[src/rtl/apb_req_arbiter_if.sv]
// Requester-side and APB-side signals of the round-robin APB request arbiter.
// master = arbiter side, slave = requesters plus the APB completer.
interface apb_req_arbiter_if #(
    parameter int NUM_REQ = 4,
    parameter int ADDR_W  = 5,
    parameter int DATA_W  = 32
);
    logic [NUM_REQ-1:0]        req;
    logic [NUM_REQ*ADDR_W-1:0] req_addr;
    logic [NUM_REQ-1:0]        req_write;
    logic [NUM_REQ*DATA_W-1:0] req_wdata;
    logic [NUM_REQ-1:0]        gnt;
    logic [NUM_REQ-1:0]        done;
    logic [DATA_W-1:0]         rdata;
    logic                      err;
    logic                      psel;
    logic                      penable;
    logic                      pwrite;
    logic [ADDR_W-1:0]         paddr;
    logic [DATA_W-1:0]         pwdata;
    logic                      pready;
    logic [DATA_W-1:0]         prdata;

    modport master (
        input  req, req_addr, req_write, req_wdata, pready, prdata,
        output gnt, done, rdata, err, psel, penable, pwrite, paddr, pwdata
    );

    modport slave (
        output req, req_addr, req_write, req_wdata, pready, prdata,
        input  gnt, done, rdata, err, psel, penable, pwrite, paddr, pwdata
    );
endinterface

[src/rtl/apb_req_arbiter.sv]
// Round-robin arbiter sharing one APB completer between NUM_REQ requesters.
// Define APB_ARB_TIMEOUT_EN to abort ACCESS after TIMEOUT_CYCLES wait cycles.
module apb_req_arbiter #(
    parameter int NUM_REQ        = 4,
    parameter int ADDR_W         = 5,
    parameter int DATA_W         = 32,
    parameter int TIMEOUT_CYCLES = 16
) (
    input logic               pclk,
    input logic               prst,
    apb_req_arbiter_if.master bus
);
    localparam int IDX_W = $clog2(NUM_REQ);

    if (NUM_REQ < 2 || NUM_REQ > 8) begin : g_bad_num_req
        $error("NUM_REQ must be in 2..8");
    end
    if (TIMEOUT_CYCLES < 1) begin : g_bad_timeout
        $error("TIMEOUT_CYCLES must be at least 1");
    end

    typedef enum logic [1:0] {IDLE, SETUP, ACCESS, DONE} state_t;

    state_t             state;
    logic [IDX_W-1:0]   last_grant;
    logic               found;
    logic [IDX_W-1:0]   win;
    logic [ADDR_W-1:0]  win_addr;
    logic               win_write;
    logic [DATA_W-1:0]  win_wdata;

`ifdef APB_ARB_TIMEOUT_EN
    localparam int TMO_W = $clog2(TIMEOUT_CYCLES + 1);
    logic [TMO_W-1:0] tmo_cnt;
`else
    assign bus.err = 1'b0;
`endif

    // Round-robin pick: first requesting index after last_grant, wrapping.
    always_comb begin
        int j;
        found     = 1'b0;
        win       = '0;
        win_addr  = '0;
        win_write = 1'b0;
        win_wdata = '0;
        j         = 0;
        for (int k = 0; k < NUM_REQ; k++) begin
            j = int'(last_grant) + 1 + k;
            if (j >= NUM_REQ) j = j - NUM_REQ;
            if (!found && bus.req[j]) begin
                found     = 1'b1;
                win       = IDX_W'(j);
                win_addr  = bus.req_addr[j*ADDR_W +: ADDR_W];
                win_write = bus.req_write[j];
                win_wdata = bus.req_wdata[j*DATA_W +: DATA_W];
            end
        end
    end

    // Transfer FSM; every output is a register updated with the state.
    always_ff @(posedge pclk or posedge prst) begin
        if (prst) begin
            state       <= IDLE;
            last_grant  <= IDX_W'(NUM_REQ - 1);
            bus.gnt     <= '0;
            bus.done    <= '0;
            bus.rdata   <= '0;
            bus.psel    <= 1'b0;
            bus.penable <= 1'b0;
            bus.pwrite  <= 1'b0;
            bus.paddr   <= '0;
            bus.pwdata  <= '0;
`ifdef APB_ARB_TIMEOUT_EN
            bus.err     <= 1'b0;
            tmo_cnt     <= '0;
`endif
        end else begin
            unique case (state)
                IDLE: begin
                    if (found) begin
                        state      <= SETUP;
                        last_grant <= win;
                        bus.gnt    <= NUM_REQ'(1) << win;
                        bus.psel   <= 1'b1;
                        bus.paddr  <= win_addr;
                        bus.pwrite <= win_write;
                        bus.pwdata <= win_wdata;
`ifdef APB_ARB_TIMEOUT_EN
                        tmo_cnt    <= '0;
`endif
                    end
                end
                SETUP: begin
                    state       <= ACCESS;
                    bus.penable <= 1'b1;
                end
                ACCESS: begin
                    if (bus.pready) begin
                        state       <= DONE;
                        bus.psel    <= 1'b0;
                        bus.penable <= 1'b0;
                        bus.done    <= bus.gnt;
                        if (!bus.pwrite) bus.rdata <= bus.prdata;
                    end
`ifdef APB_ARB_TIMEOUT_EN
                    else if (tmo_cnt == TMO_W'(TIMEOUT_CYCLES - 1)) begin
                        state       <= DONE;
                        bus.psel    <= 1'b0;
                        bus.penable <= 1'b0;
                        bus.done    <= bus.gnt;
                        bus.rdata   <= '0;
                        bus.err     <= 1'b1;
                    end else begin
                        tmo_cnt <= tmo_cnt + 1'b1;
                    end
`endif
                end
                DONE: begin
                    state    <= IDLE;
                    bus.gnt  <= '0;
                    bus.done <= '0;
`ifdef APB_ARB_TIMEOUT_EN
                    bus.err  <= 1'b0;
`endif
                end
                default: state <= IDLE;
            endcase
        end
    end
endmodule

[src/flat_wrapper.sv]
// flat-port wrapper written by rule: the top's interface ports become plain ports
module apb_req_arbiter_flat 
#(
    parameter int NUM_REQ        = 4,
    parameter int ADDR_W         = 5,
    parameter int DATA_W         = 32,
    parameter int TIMEOUT_CYCLES = 16
)
  (pclk, prst, bus_req, bus_req_addr, bus_req_write, bus_req_wdata, bus_pready, bus_prdata, bus_gnt, bus_done, bus_rdata, bus_err, bus_psel, bus_penable, bus_pwrite, bus_paddr, bus_pwdata);
  apb_req_arbiter_if #(.NUM_REQ(NUM_REQ), .ADDR_W(ADDR_W), .DATA_W(DATA_W)) bus_i ();
  input logic pclk;
  input logic prst;
  input wire logic [$bits(bus_i.req)-1:0] bus_req;
  input wire logic [$bits(bus_i.req_addr)-1:0] bus_req_addr;
  input wire logic [$bits(bus_i.req_write)-1:0] bus_req_write;
  input wire logic [$bits(bus_i.req_wdata)-1:0] bus_req_wdata;
  input wire logic [$bits(bus_i.pready)-1:0] bus_pready;
  input wire logic [$bits(bus_i.prdata)-1:0] bus_prdata;
  output wire logic [$bits(bus_i.gnt)-1:0] bus_gnt;
  output wire logic [$bits(bus_i.done)-1:0] bus_done;
  output wire logic [$bits(bus_i.rdata)-1:0] bus_rdata;
  output wire logic [$bits(bus_i.err)-1:0] bus_err;
  output wire logic [$bits(bus_i.psel)-1:0] bus_psel;
  output wire logic [$bits(bus_i.penable)-1:0] bus_penable;
  output wire logic [$bits(bus_i.pwrite)-1:0] bus_pwrite;
  output wire logic [$bits(bus_i.paddr)-1:0] bus_paddr;
  output wire logic [$bits(bus_i.pwdata)-1:0] bus_pwdata;
  assign bus_i.req = bus_req;
  assign bus_i.req_addr = bus_req_addr;
  assign bus_i.req_write = bus_req_write;
  assign bus_i.req_wdata = bus_req_wdata;
  assign bus_i.pready = bus_pready;
  assign bus_i.prdata = bus_prdata;
  assign bus_gnt = bus_i.gnt;
  assign bus_done = bus_i.done;
  assign bus_rdata = bus_i.rdata;
  assign bus_err = bus_i.err;
  assign bus_psel = bus_i.psel;
  assign bus_penable = bus_i.penable;
  assign bus_pwrite = bus_i.pwrite;
  assign bus_paddr = bus_i.paddr;
  assign bus_pwdata = bus_i.pwdata;
  apb_req_arbiter #(.NUM_REQ(NUM_REQ), .ADDR_W(ADDR_W), .DATA_W(DATA_W), .TIMEOUT_CYCLES(TIMEOUT_CYCLES)) u_core (.pclk(pclk), .prst(prst), .bus(bus_i));
endmodule
[config.mk]
export PLATFORM = ihp-sg13g2
export DESIGN_NAME = apb_req_arbiter_flat
export DESIGN_NICKNAME = d
export VERILOG_FILES = /design/src/rtl/apb_req_arbiter_if.sv /design/src/rtl/apb_req_arbiter.sv /design/src/flat_wrapper.sv
export SDC_FILE = /design/constraint.sdc
export NUM_CORES = 1
export LEC_CHECK = 0
export ABC_AREA = 1
export BUFFER_PORTS_ARGS = -buffer_cell sg13g2_buf_2
export CELL_PAD_IN_SITES_DETAIL_PLACEMENT = 1
export CELL_PAD_IN_SITES_GLOBAL_PLACEMENT = 1
export CORE_AREA = 30 30 215 218
export CTS_CLUSTER_DIAMETER = 150
export DETAILED_ROUTE_END_ITERATION = 10
export DIE_AREA = 0 0 245 248
export HOLD_SLACK_MARGIN = 0.02
export PLACE_DENSITY = 0.85
export SETUP_SLACK_MARGIN = 0.1
export SYNTH_ARGS = -nofsm -noshare
export SYNTH_HDL_FRONTEND = slang
export SYNTH_SLANG_ARGS = --single-unit
export TNS_END_PERCENT = 5
[constraint.sdc]
create_clock -name pclk -period 2.3 [get_ports pclk]
set_clock_uncertainty 0.05 [all_clocks]
set_input_delay 0.115 -clock pclk [delete_from_list [all_inputs] [get_ports pclk]]
set_output_delay 0.115 -clock pclk [all_outputs]
set_load 0.01 [all_outputs]
==> flow_summary.toml, run 1 <==
[setup_path]
crit_path_end_kind = "register"
cp.required_ns = 2.43
r2r-end = "u_core.bus.pwdata[29]"
start_kind = "register"
cp_max_fo = 8
worst-path-buf-inv = 6
slowest_stage = "dfrbpq_1"
r2r_cells = 12
cp_cell_sequence = "buf_1 -> buf_1 -> buf_1 -> buf_1 -> buf_1 -> buf_1 -> nand2_1 -> o21ai_1 -> nand2_2 -> nand2_2 -> nor2_2 -> nor2b_2"
max_stage_delay_ns = 0.27
cp-endpoint = "u_core.bus.pwdata[29]"
worstReg2RegStart = "u_core.last_grant[0]"
cp.depth = 12
critPathLaunch = "u_core.last_grant[0]"
r2r_slack_ns = 0.35
cp.arrival_ns = 2.08
crit_top_cell = "buf_1"
crit_family = "buffers and inverters"
critPathKind = "reg2reg"

[die]
die_h_um = 248
start_util_pct = 38.3
taps = 0
coreArea_mm2 = 0.0341
dieArea_mm2 = 0.0608
die_x_um = 245
rows = 49
top_level_ports = 272

[cells_and_area]
fin_util_pct = 49.1
drive_above_1_share_pct = 33.9
instances_no_fill = 1424
final-seq-area_mm2 = 0.00412
num-fill-cells = 2608
syn_to_final_growth_pct = 28.2
multi_input_area_mm2 = 0.00746
diodes = 0
nets = 1605

[global_route]
grt_pass1_vias = 8521
antenna_found_initial = 0
overflow = 0
grt_usage_pct = 9.37
grt_pass1_wl_mm = 64.2
grt_max_degree = 17

[route]
ant_nets = 0
drc = 0
drt_wl_total_mm = 44.1
wl_metal3_mm = 20.1
wl_metal4_um = 889
wl_metal2_mm = 23.1
vias_per_cell = 5.62
drtIter0Drc = 389
wl_per_cell_um = 30.9
drt_first_pass_iters = 4
vias = 8005

[place]
port_buffers = 270
place.detailed.hpwl_mm = 36.1
gp_congestion = 0.607
place_inst = 1363

[cts]
ctsRootBufferMaster = "buf_8"
clock_path_buffers = 2
htree_levels = 4
clkTransAtPathRegs_ns = 0.03
numCtsBuffers = 17
cts_tree = "built"
cts.sinks = 84
insertion_delay_ns = 0.30
postCtsSetupBuffers = 0

[yosys]
ys_ff_latch = 84
synth_comb_area_leader = "simple AND/OR/NAND/NOR gates"
syn-num-nets = 1242
yosys-top-cells-area = "dfrbpq_1 (31%), nand2_1 (15%), o21ai_1 (10%)"
synth_compound_area_share_pct = 13.1
yosysWarnings = 1
ys_types = 28
yosys.cell_count.top_type = "nand2_1"
synthSimpleGateAreaFrac_pct = 39.2
syn_area_per_cell_um2 = 12.4
synth_xor_area_share_pct = 0.111
ys.flop_type = "dfrbpq_1"
yosys.area.top_type = "dfrbpq_1"
netlist_instances = 1051
muxShareOfSynthArea_pct = 4.58
synth_common_cells = "nand2_1 (274), o21ai_1 (150), nand2_2 (110), inv_1 (97), dfrbpq_1 (84)"
ys_seq_area_share_pct = 31.5
yosys.area.top_type_share_pct = 31.5
syn-cell-area_mm2 = 0.0131

[timing]
timing.final.crit_period_ns = 1.95
finalCritPeriodShare_pct = 85.0
relSlewSlack_pct = 85.9
setup_viol = 0
rsz0062_at_grt = "false"
fmax_mhz = 512
tightest_slew_ns = 0.353
drv_fanout = 1
slew_violations = 0
finalSetupTns_ns = 0
hold_violations = 0

[status]
status = "finished, violations left"
violations = "max-fanout violations"

[pwr]
p_leak_uw = 1.04
p_per_area_mw_per_mm2 = 634
ir_drop_uv = 25800

[hold_path]
hp-class = "in2reg"
hp-start = "bus_pready"

[run]
drv_cap = 0
-- final cells by class --
class	instances	share of cell area, %
multi-input cells	800	44.5
flip-flops and latches	84	24.5
repair buffers	409	22.7
clock buffers	17	4.47
inverters	101	3.36
clock inverters	12	0.389
tie cells	1	0.0433
-- where the power goes --
group / switching, uW / internal, uW / total [uW]
Clock: 509 / 1060 / 1570
Sequential: 283 / 2990 / 3270
Combinational: 3440 / 2350 / 5790
-- worst register-to-register path, stage delays in order, from the launching register on --
cell      delay (ns)
dfrbpq_1        0.27
buf_1           0.23
buf_1           0.22
buf_1           0.21
buf_1           0.18
buf_1           0.18
buf_1           0.17
nand2_1         0.08
o21ai_1         0.07
nand2_2         0.08
nand2_2         0.04
nor2_2          0.03
nor2b_2         0.04
-- metal layers --
layer	up-vias	global-route usage [%]	part of all wire, %
Metal3	146	15.3	46
Metal2	3748	23.1	52
Metal4	0	0	2.0
Metal5	-	0	0
Metal1	4111	-	-
-- cell usage in the layout (no fill, tap or decap) --
cell and n:
inv_1 109, a221oi_1 2, nand2b_1 41, nand4_1 2, nor2_1 29, nor3_1 5, nand3_1 44, nor2_2 37
a21oi_1 16, buf_2 275, dlygate4sd3_1 32, buf_16 16, buf_8 3, inv_2 2, buf_1 97, inv_4 2
o21ai_1 150, nor2b_1 3, xor2_1 1, nor3_2 1, a22oi_1 17, nand2_2 110, mux2_1 33, tielo 1
dfrbpq_1 84, nand2_1 274, buf_4 3, nor2b_2 34, nand3b_1 1
-- worst min-delay path by stage --
stage	cells past startpoint	to
after floorplan	1	u_core.bus.rdata[0]
after global placement	2	u_core.bus.penable
after detailed placement	2	u_core.bus.done[2]
after CTS	3	u_core.state[0]
after global routing	3	u_core.state[0]
final	3	u_core.state[0]
-- what timing repair did --
action | 4_1_cts | 5_1_grt
hold buffers | 32 | 0
setup endpoints to repair | 0 | 1
hold endpoints to repair | 32 | 0
resized for setup | 0 | 1
-- kinds of logic after synthesis --
group	Yosys count
compound gates	185
xor+xnor	1
buf+inv	166
flops	84
mux	33
other cells	1
simple gates	581
-- flip-flops by register name (all words and copies together) (netlist names) --
register,flops
u_core.bus.done,4
u_core.bus.gnt,4
u_core.bus.paddr,5
u_core.bus.penable,1
u_core.bus.psel,1
u_core.bus.pwdata,32
u_core.bus.pwrite,1
u_core.bus.rdata,32
u_core.last_grant,2
u_core.state,2
-- metrics by stage --
step	hold WS [ns]	area (um2)	power, uW	setup slack, ns
6_report	0.0600	16800	10600	0.345
5_1_grt	0.0296	16800	11400	0.131
4_1_cts	0.0230	16800	10700	0.239
3_5_place_dp	0.243	15400	9020	0.280
3_3_place_gp	0.238	15400	8840	0.317
2_1_floorplan	0.196	13100	7640	0.472
Power figures use the tool's default switching activity.
==> inputs of run 2 (changes only) <==
Settings changed: CORE_AREA 30 30 215 218 to 30 30 225 228, DIE_AREA 0 0 245 248 to 0 0 255 258, PLACE_DENSITY 0.85 to 0.8.
Clock period 2.3 ns to 1.7 ns, I/O delays scaled along.
==> run 2 against run 1 <==
The flow still finishes with violations (max-fanout violations). Hold slack gained 0.030 ns. Global-route usage shrank 0.51 points. Flip-flop and latch count is the same. Non-clock buffer count grew 32. Cell area grew 2.3%. Register-to-register slack lost 0.15 ns. Combinational power grew 42%.
==> flow_summary.toml, run 2 (same netlist as run 1, synthesis figures left out) <==
[die]
dieArea_mm2 = 0.0658
taps = 0
die_x_um = 255
coreArea_mm2 = 0.0382
rows = 52
top_level_ports = 272
start_util_pct = 34.2
die_h_um = 258

[setup_path]
cp.arrival_ns = 1.64
worstReg2RegStart = "u_core.state[1]"
start_kind = "register"
r2r_cells = 5
critPathKind = "reg2reg"
cp_max_fo = 8
r2r-end = "u_core.bus.rdata[0]"
crit_path_end_kind = "register"
r2r_slack_ns = 0.19
cp.required_ns = 1.83

[route]
vias = 8207
drt_wl_total_mm = 44.8
vias_per_cell = 5.64
drc = 0
drtIter0Drc = 423
ant_nets = 0
wl_per_cell_um = 30.8
drt_first_pass_iters = 4

[timing]
fin_hold_ws_ns = 0.0902
fmax_mhz = 663
tightest_slew_ns = 0.342
relSlewSlack_pct = 86.3
slew_violations = 0
rsz0062_at_grt = "true"
timing.final.crit_period_ns = 1.51
drv_fanout = 1
finalCritPeriodShare_pct = 88.8
setup_viol = 0
hold_violations = 0
finalSetupTns_ns = 0

[global_route]
grt_pass1_vias = 8743
grt_max_degree = 17
overflow = 0
antenna_found_initial = 0
grt_pass1_wl_mm = 65.0
grt_usage_pct = 8.86

[cells_and_area]
multi_input_area_mm2 = 0.00746
reg_top3 = "u_core.bus.pwdata x32, u_core.bus.rdata x32, u_core.bus.paddr x5"
mostFrequentLayoutCells = "buf_2 (289), nand2_1 (273), o21ai_1 (150)"
instances_no_fill = 1456
fin_util_pct = 44.9
drive_above_1_share_pct = 35.2
layout_commonest_cell = "buf_2"
diodes = 0
num-fill-cells = 2922
final_cell_area_mm2 = 0.0172
nets = 1637
syn_to_final_growth_pct = 31.2
final-seq-area_mm2 = 0.00412

[hold_path]
hp-class = "in2reg"
hp-start = "bus_req_wdata[50]"
whs_path_depth = 7
worstHoldEndpoint = "u_core.bus.pwdata[18]"

[cts]
htree_levels = 4
clock_path_buffers = 2
numCtsBuffers = 17
cts.sinks = 84
cts_tree = "built"
ctsRootBufferMaster = "buf_8"
clkTransAtPathRegs_ns = 0.03
insertion_delay_ns = 0.30

[pwr]
p_per_area_mw_per_mm2 = 861
ir_drop_uv = 21400
p_leak_uw = 1.28

[place]
place.detailed.hpwl_mm = 36.3
place_inst = 1384
placed_area_mm2 = 0.0156
gp_congestion = 0.604
port_buffers = 270

[status]
status = "finished, violations left"
violations = "max-fanout violations"

[run]
drv_cap = 0
-- run 2: how the worst max path moves through the flow --
stage                                     from               endpoint  slack, ns  cells past startpoint
final                          u_core.state[1]    u_core.bus.rdata[0]       0.19                      5
after global routing      u_core.last_grant[0]  u_core.bus.pwdata[31]       0.08                     13
after CTS                 u_core.last_grant[0]  u_core.bus.pwdata[27]       0.12                     12
after detailed placement  u_core.last_grant[0]  u_core.bus.pwdata[28]       0.03                     12
after global placement    u_core.last_grant[0]  u_core.bus.pwdata[27]       0.07                     10
after floorplan           u_core.last_grant[0]    u_core.bus.paddr[2]       0.34                     11
-- run 2: layout make-up --
class                   count  share of cell area [%]
clock buffers              17                    4.37
tie cells                   1                  0.0423
flip-flops and latches     84                    24.0
repair buffers            441                    24.4
inverters                 101                    3.30
clock inverters            12                   0.381
multi-input cells         800                    43.5
-- run 2: timing repair --
action,4_1_cts,5_1_grt
hold buffers,34,0
setup endpoints to repair,28,41
cloned,0,0
setup buffers,1,8
pin swaps,0,2
endpoints found under the hold margin,35,0
gates resized for setup,5,19
-- run 2: power by group --
group,total [uW],internal (uW),switching (uW)
registers,4410,4050,361
clock network,2140,1430,708
logic,8230,3480,4740
-- run 2: stage by stage --
step	power (uW)	setup slack, ns
6_report	14800	0.191
3_5_place_dp	12400	0.0336
5_1_grt	15800	0.0817
2_1_floorplan	10300	0.343
3_3_place_gp	12200	0.0664
4_1_cts	14700	0.121
-- run 2: layer usage --
metal,vias to the layer above,wire length (um),track usage [%]
Metal5,-,31,0
Metal3,134,20500,14.5
Metal2,3877,23300,21.6
Metal4,6,948,0.179
Metal1,4190,-,-
-- run 2: critical path, cell delays in order (launching register included) --
cell and delay [ns]:
dfrbpq_1 0.19, inv_1 0.08, nor3_2 0.25, nand2_1 0.34, buf_1 0.27, mux2_1 0.20
==> inputs of run 3 (changes only) <==
Settings changed: RECOVER_POWER set to 50.
==> run 3 against run 2 <==
Critical endpoint unchanged. Critical path type unchanged. The run still ends with max-fanout violations unresolved. Flip-flop and latch count unchanged. Worst setup slack got worse by 0.0044 ns. First-iteration DRC count decreased by 10%.
==> flow_summary.toml, run 3 (same netlist as run 1, synthesis figures left out) <==
[hold_path]
hp-class = "in2reg"

[cells_and_area]
instances_no_fill = 1456
nets = 1637
reg_top3 = "u_core.bus.pwdata x32, u_core.bus.rdata x32, u_core.bus.paddr x5"
drive_above_1_share_pct = 29.5
syn_to_final_growth_pct = 30.0
diodes = 0
mostFrequentLayoutCells = "nand2_1 (273), buf_2 (208), buf_1 (183)"
layout_commonest_cell = "nand2_1"

[die]
coreArea_mm2 = 0.0382
top_level_ports = 272
taps = 0
start_util_pct = 34.2
rows = 52
die_x_um = 255
dieArea_mm2 = 0.0658
die_h_um = 258

[setup_path]
max_stage_delay_ns = 0.34
cp_cell_sequence = "inv_1 -> nor3_2 -> nand2_1 -> buf_1 -> mux2_1"
cp_max_fo = 8
cp.required_ns = 1.83
start_kind = "register"
crit_family = "simple AND/OR/NAND/NOR gates"
worst-path-buf-inv = 2
cp.arrival_ns = 1.64
crit_path_end_kind = "register"
slowest_stage = "nand2_1"
critPathKind = "reg2reg"

[timing]
rsz0062_at_grt = "true"
slew_violations = 0
relSlewSlack_pct = 86.0
finalSetupTns_ns = 0
drv_fanout = 1
fmax_mhz = 661
timing.final.crit_period_ns = 1.51
finalCritPeriodShare_pct = 89.0
setup_viol = 0
tightest_slew_ns = 0.352
hold_violations = 0

[cts]
htree_levels = 4
ctsRootBufferMaster = "buf_8"
numCtsBuffers = 17
cts_tree = "built"
insertion_delay_ns = 0.30
clkTransAtPathRegs_ns = 0.03
clock_path_buffers = 2
cts.sinks = 84

[route]
drt_wl_total_mm = 44.7
ant_nets = 0
drc = 0
drtIter0Drc = 380
vias_per_cell = 5.63
drt_first_pass_iters = 4
wl_per_cell_um = 30.7
vias = 8195

[place]
port_buffers = 270
place_inst = 1384
place.detailed.hpwl_mm = 36.3
gp_congestion = 0.604

[global_route]
grt_usage_pct = 8.86
grt_pass1_vias = 8743
gr-usage-metal2_pct = 21.6
grt.busiest_layer = "Metal2"
grtUsagemetal4_pct = 0.179
antenna_found_initial = 0
overflow = 0
grt_pass1_wl_mm = 65.0
grt_max_degree = 17
metal3_usage_pct = 14.5

[status]
violations = "max-fanout violations"
status = "finished, violations left"

[pwr]
p_leak_uw = 1.27
p_per_area_mw_per_mm2 = 858
ir_drop_uv = 19800

[run]
drv_cap = 0
==> run 3: worst reg2reg max path, delay by kind of cell (launching register included) <==
family	cells	stage delay [ns]
multiplexers	1	0.21
flip-flops	1	0.19
buffers and inverters	2	0.36
AND/OR/NAND/NOR	2	0.59
==> run 3: what timing repair did <==
action,in CTS,in global routing
hold buffers,34,0
pin swaps,0,2
hold endpoints to repair,35,0
resized for setup,5,19
setup buffers,1,8
setup endpoints to repair,28,41
==> run 3: layout make-up <==
| class | count | area [um2] |
|---|---|---|
| fillers | 2971 | 21200 |
| multi-input cells | 800 | 7460 |
| flip-flops and latches | 84 | 4120 |
| repair buffers | 441 | 4040 |
| clock buffers | 17 | 749 |
| inverters | 101 | 564 |
| clock inverters | 12 | 65.3 |
| tie cells | 1 | 7.26 |
==> run 3: worst paths after layout <==
kind,start,slack (ns),endpoint,depth (start not counted)
min in group asynchronous,prst,0.46,u_core.state[0],3
worst max register to register,u_core.state[1],0.19,u_core.bus.rdata[0],5
worst max-delay path,u_core.state[1],0.19,u_core.bus.rdata[0],5
worst min-delay path,bus_req_wdata[50],0.09,u_core.bus.pwdata[18],7
worst min register to register,u_core.bus.penable,0.24,u_core.bus.penable,2
max in group asynchronous,prst,0.57,u_core.bus.pwdata[28],5
==> run 3: where the power goes <==
| group | switching, uW | internal (uW) |
|---|---|---|
| registers | 347 | 4050 |
| clock network | 709 | 1430 |
| logic | 4740 | 3310 |
| total | 5800 | 8790 |
==> run 3: routing by layer <==
metal   part of all wire (%)  wire length, um  up-vias
Metal3                    46            20500      125
Metal5                     0                0        -
Metal2                    52            23300     3879
Metal4                   1.9              858        0
Metal1                     -                -     4191
==> run 3: through the flow <==
step / setup slack [ns] / util [%] / hold slack (ns) / total power, uW / instance area [um2]
6_report: 0.186 / 44.5 / 0.0897 / 14600 / 17000
3_5_place_dp: 0.0336 / 40.9 / 0.230 / 12400 / 15600
4_1_cts: 0.121 / 44.5 / 0.0647 / 14700 / 17000
5_1_grt: 0.0817 / 44.5 / 0.0884 / 15700 / 17000
2_1_floorplan: 0.343 / - / 0.166 / 10300 / 13100
3_3_place_gp: 0.0664 / 40.9 / 0.232 / 12200 / 15600
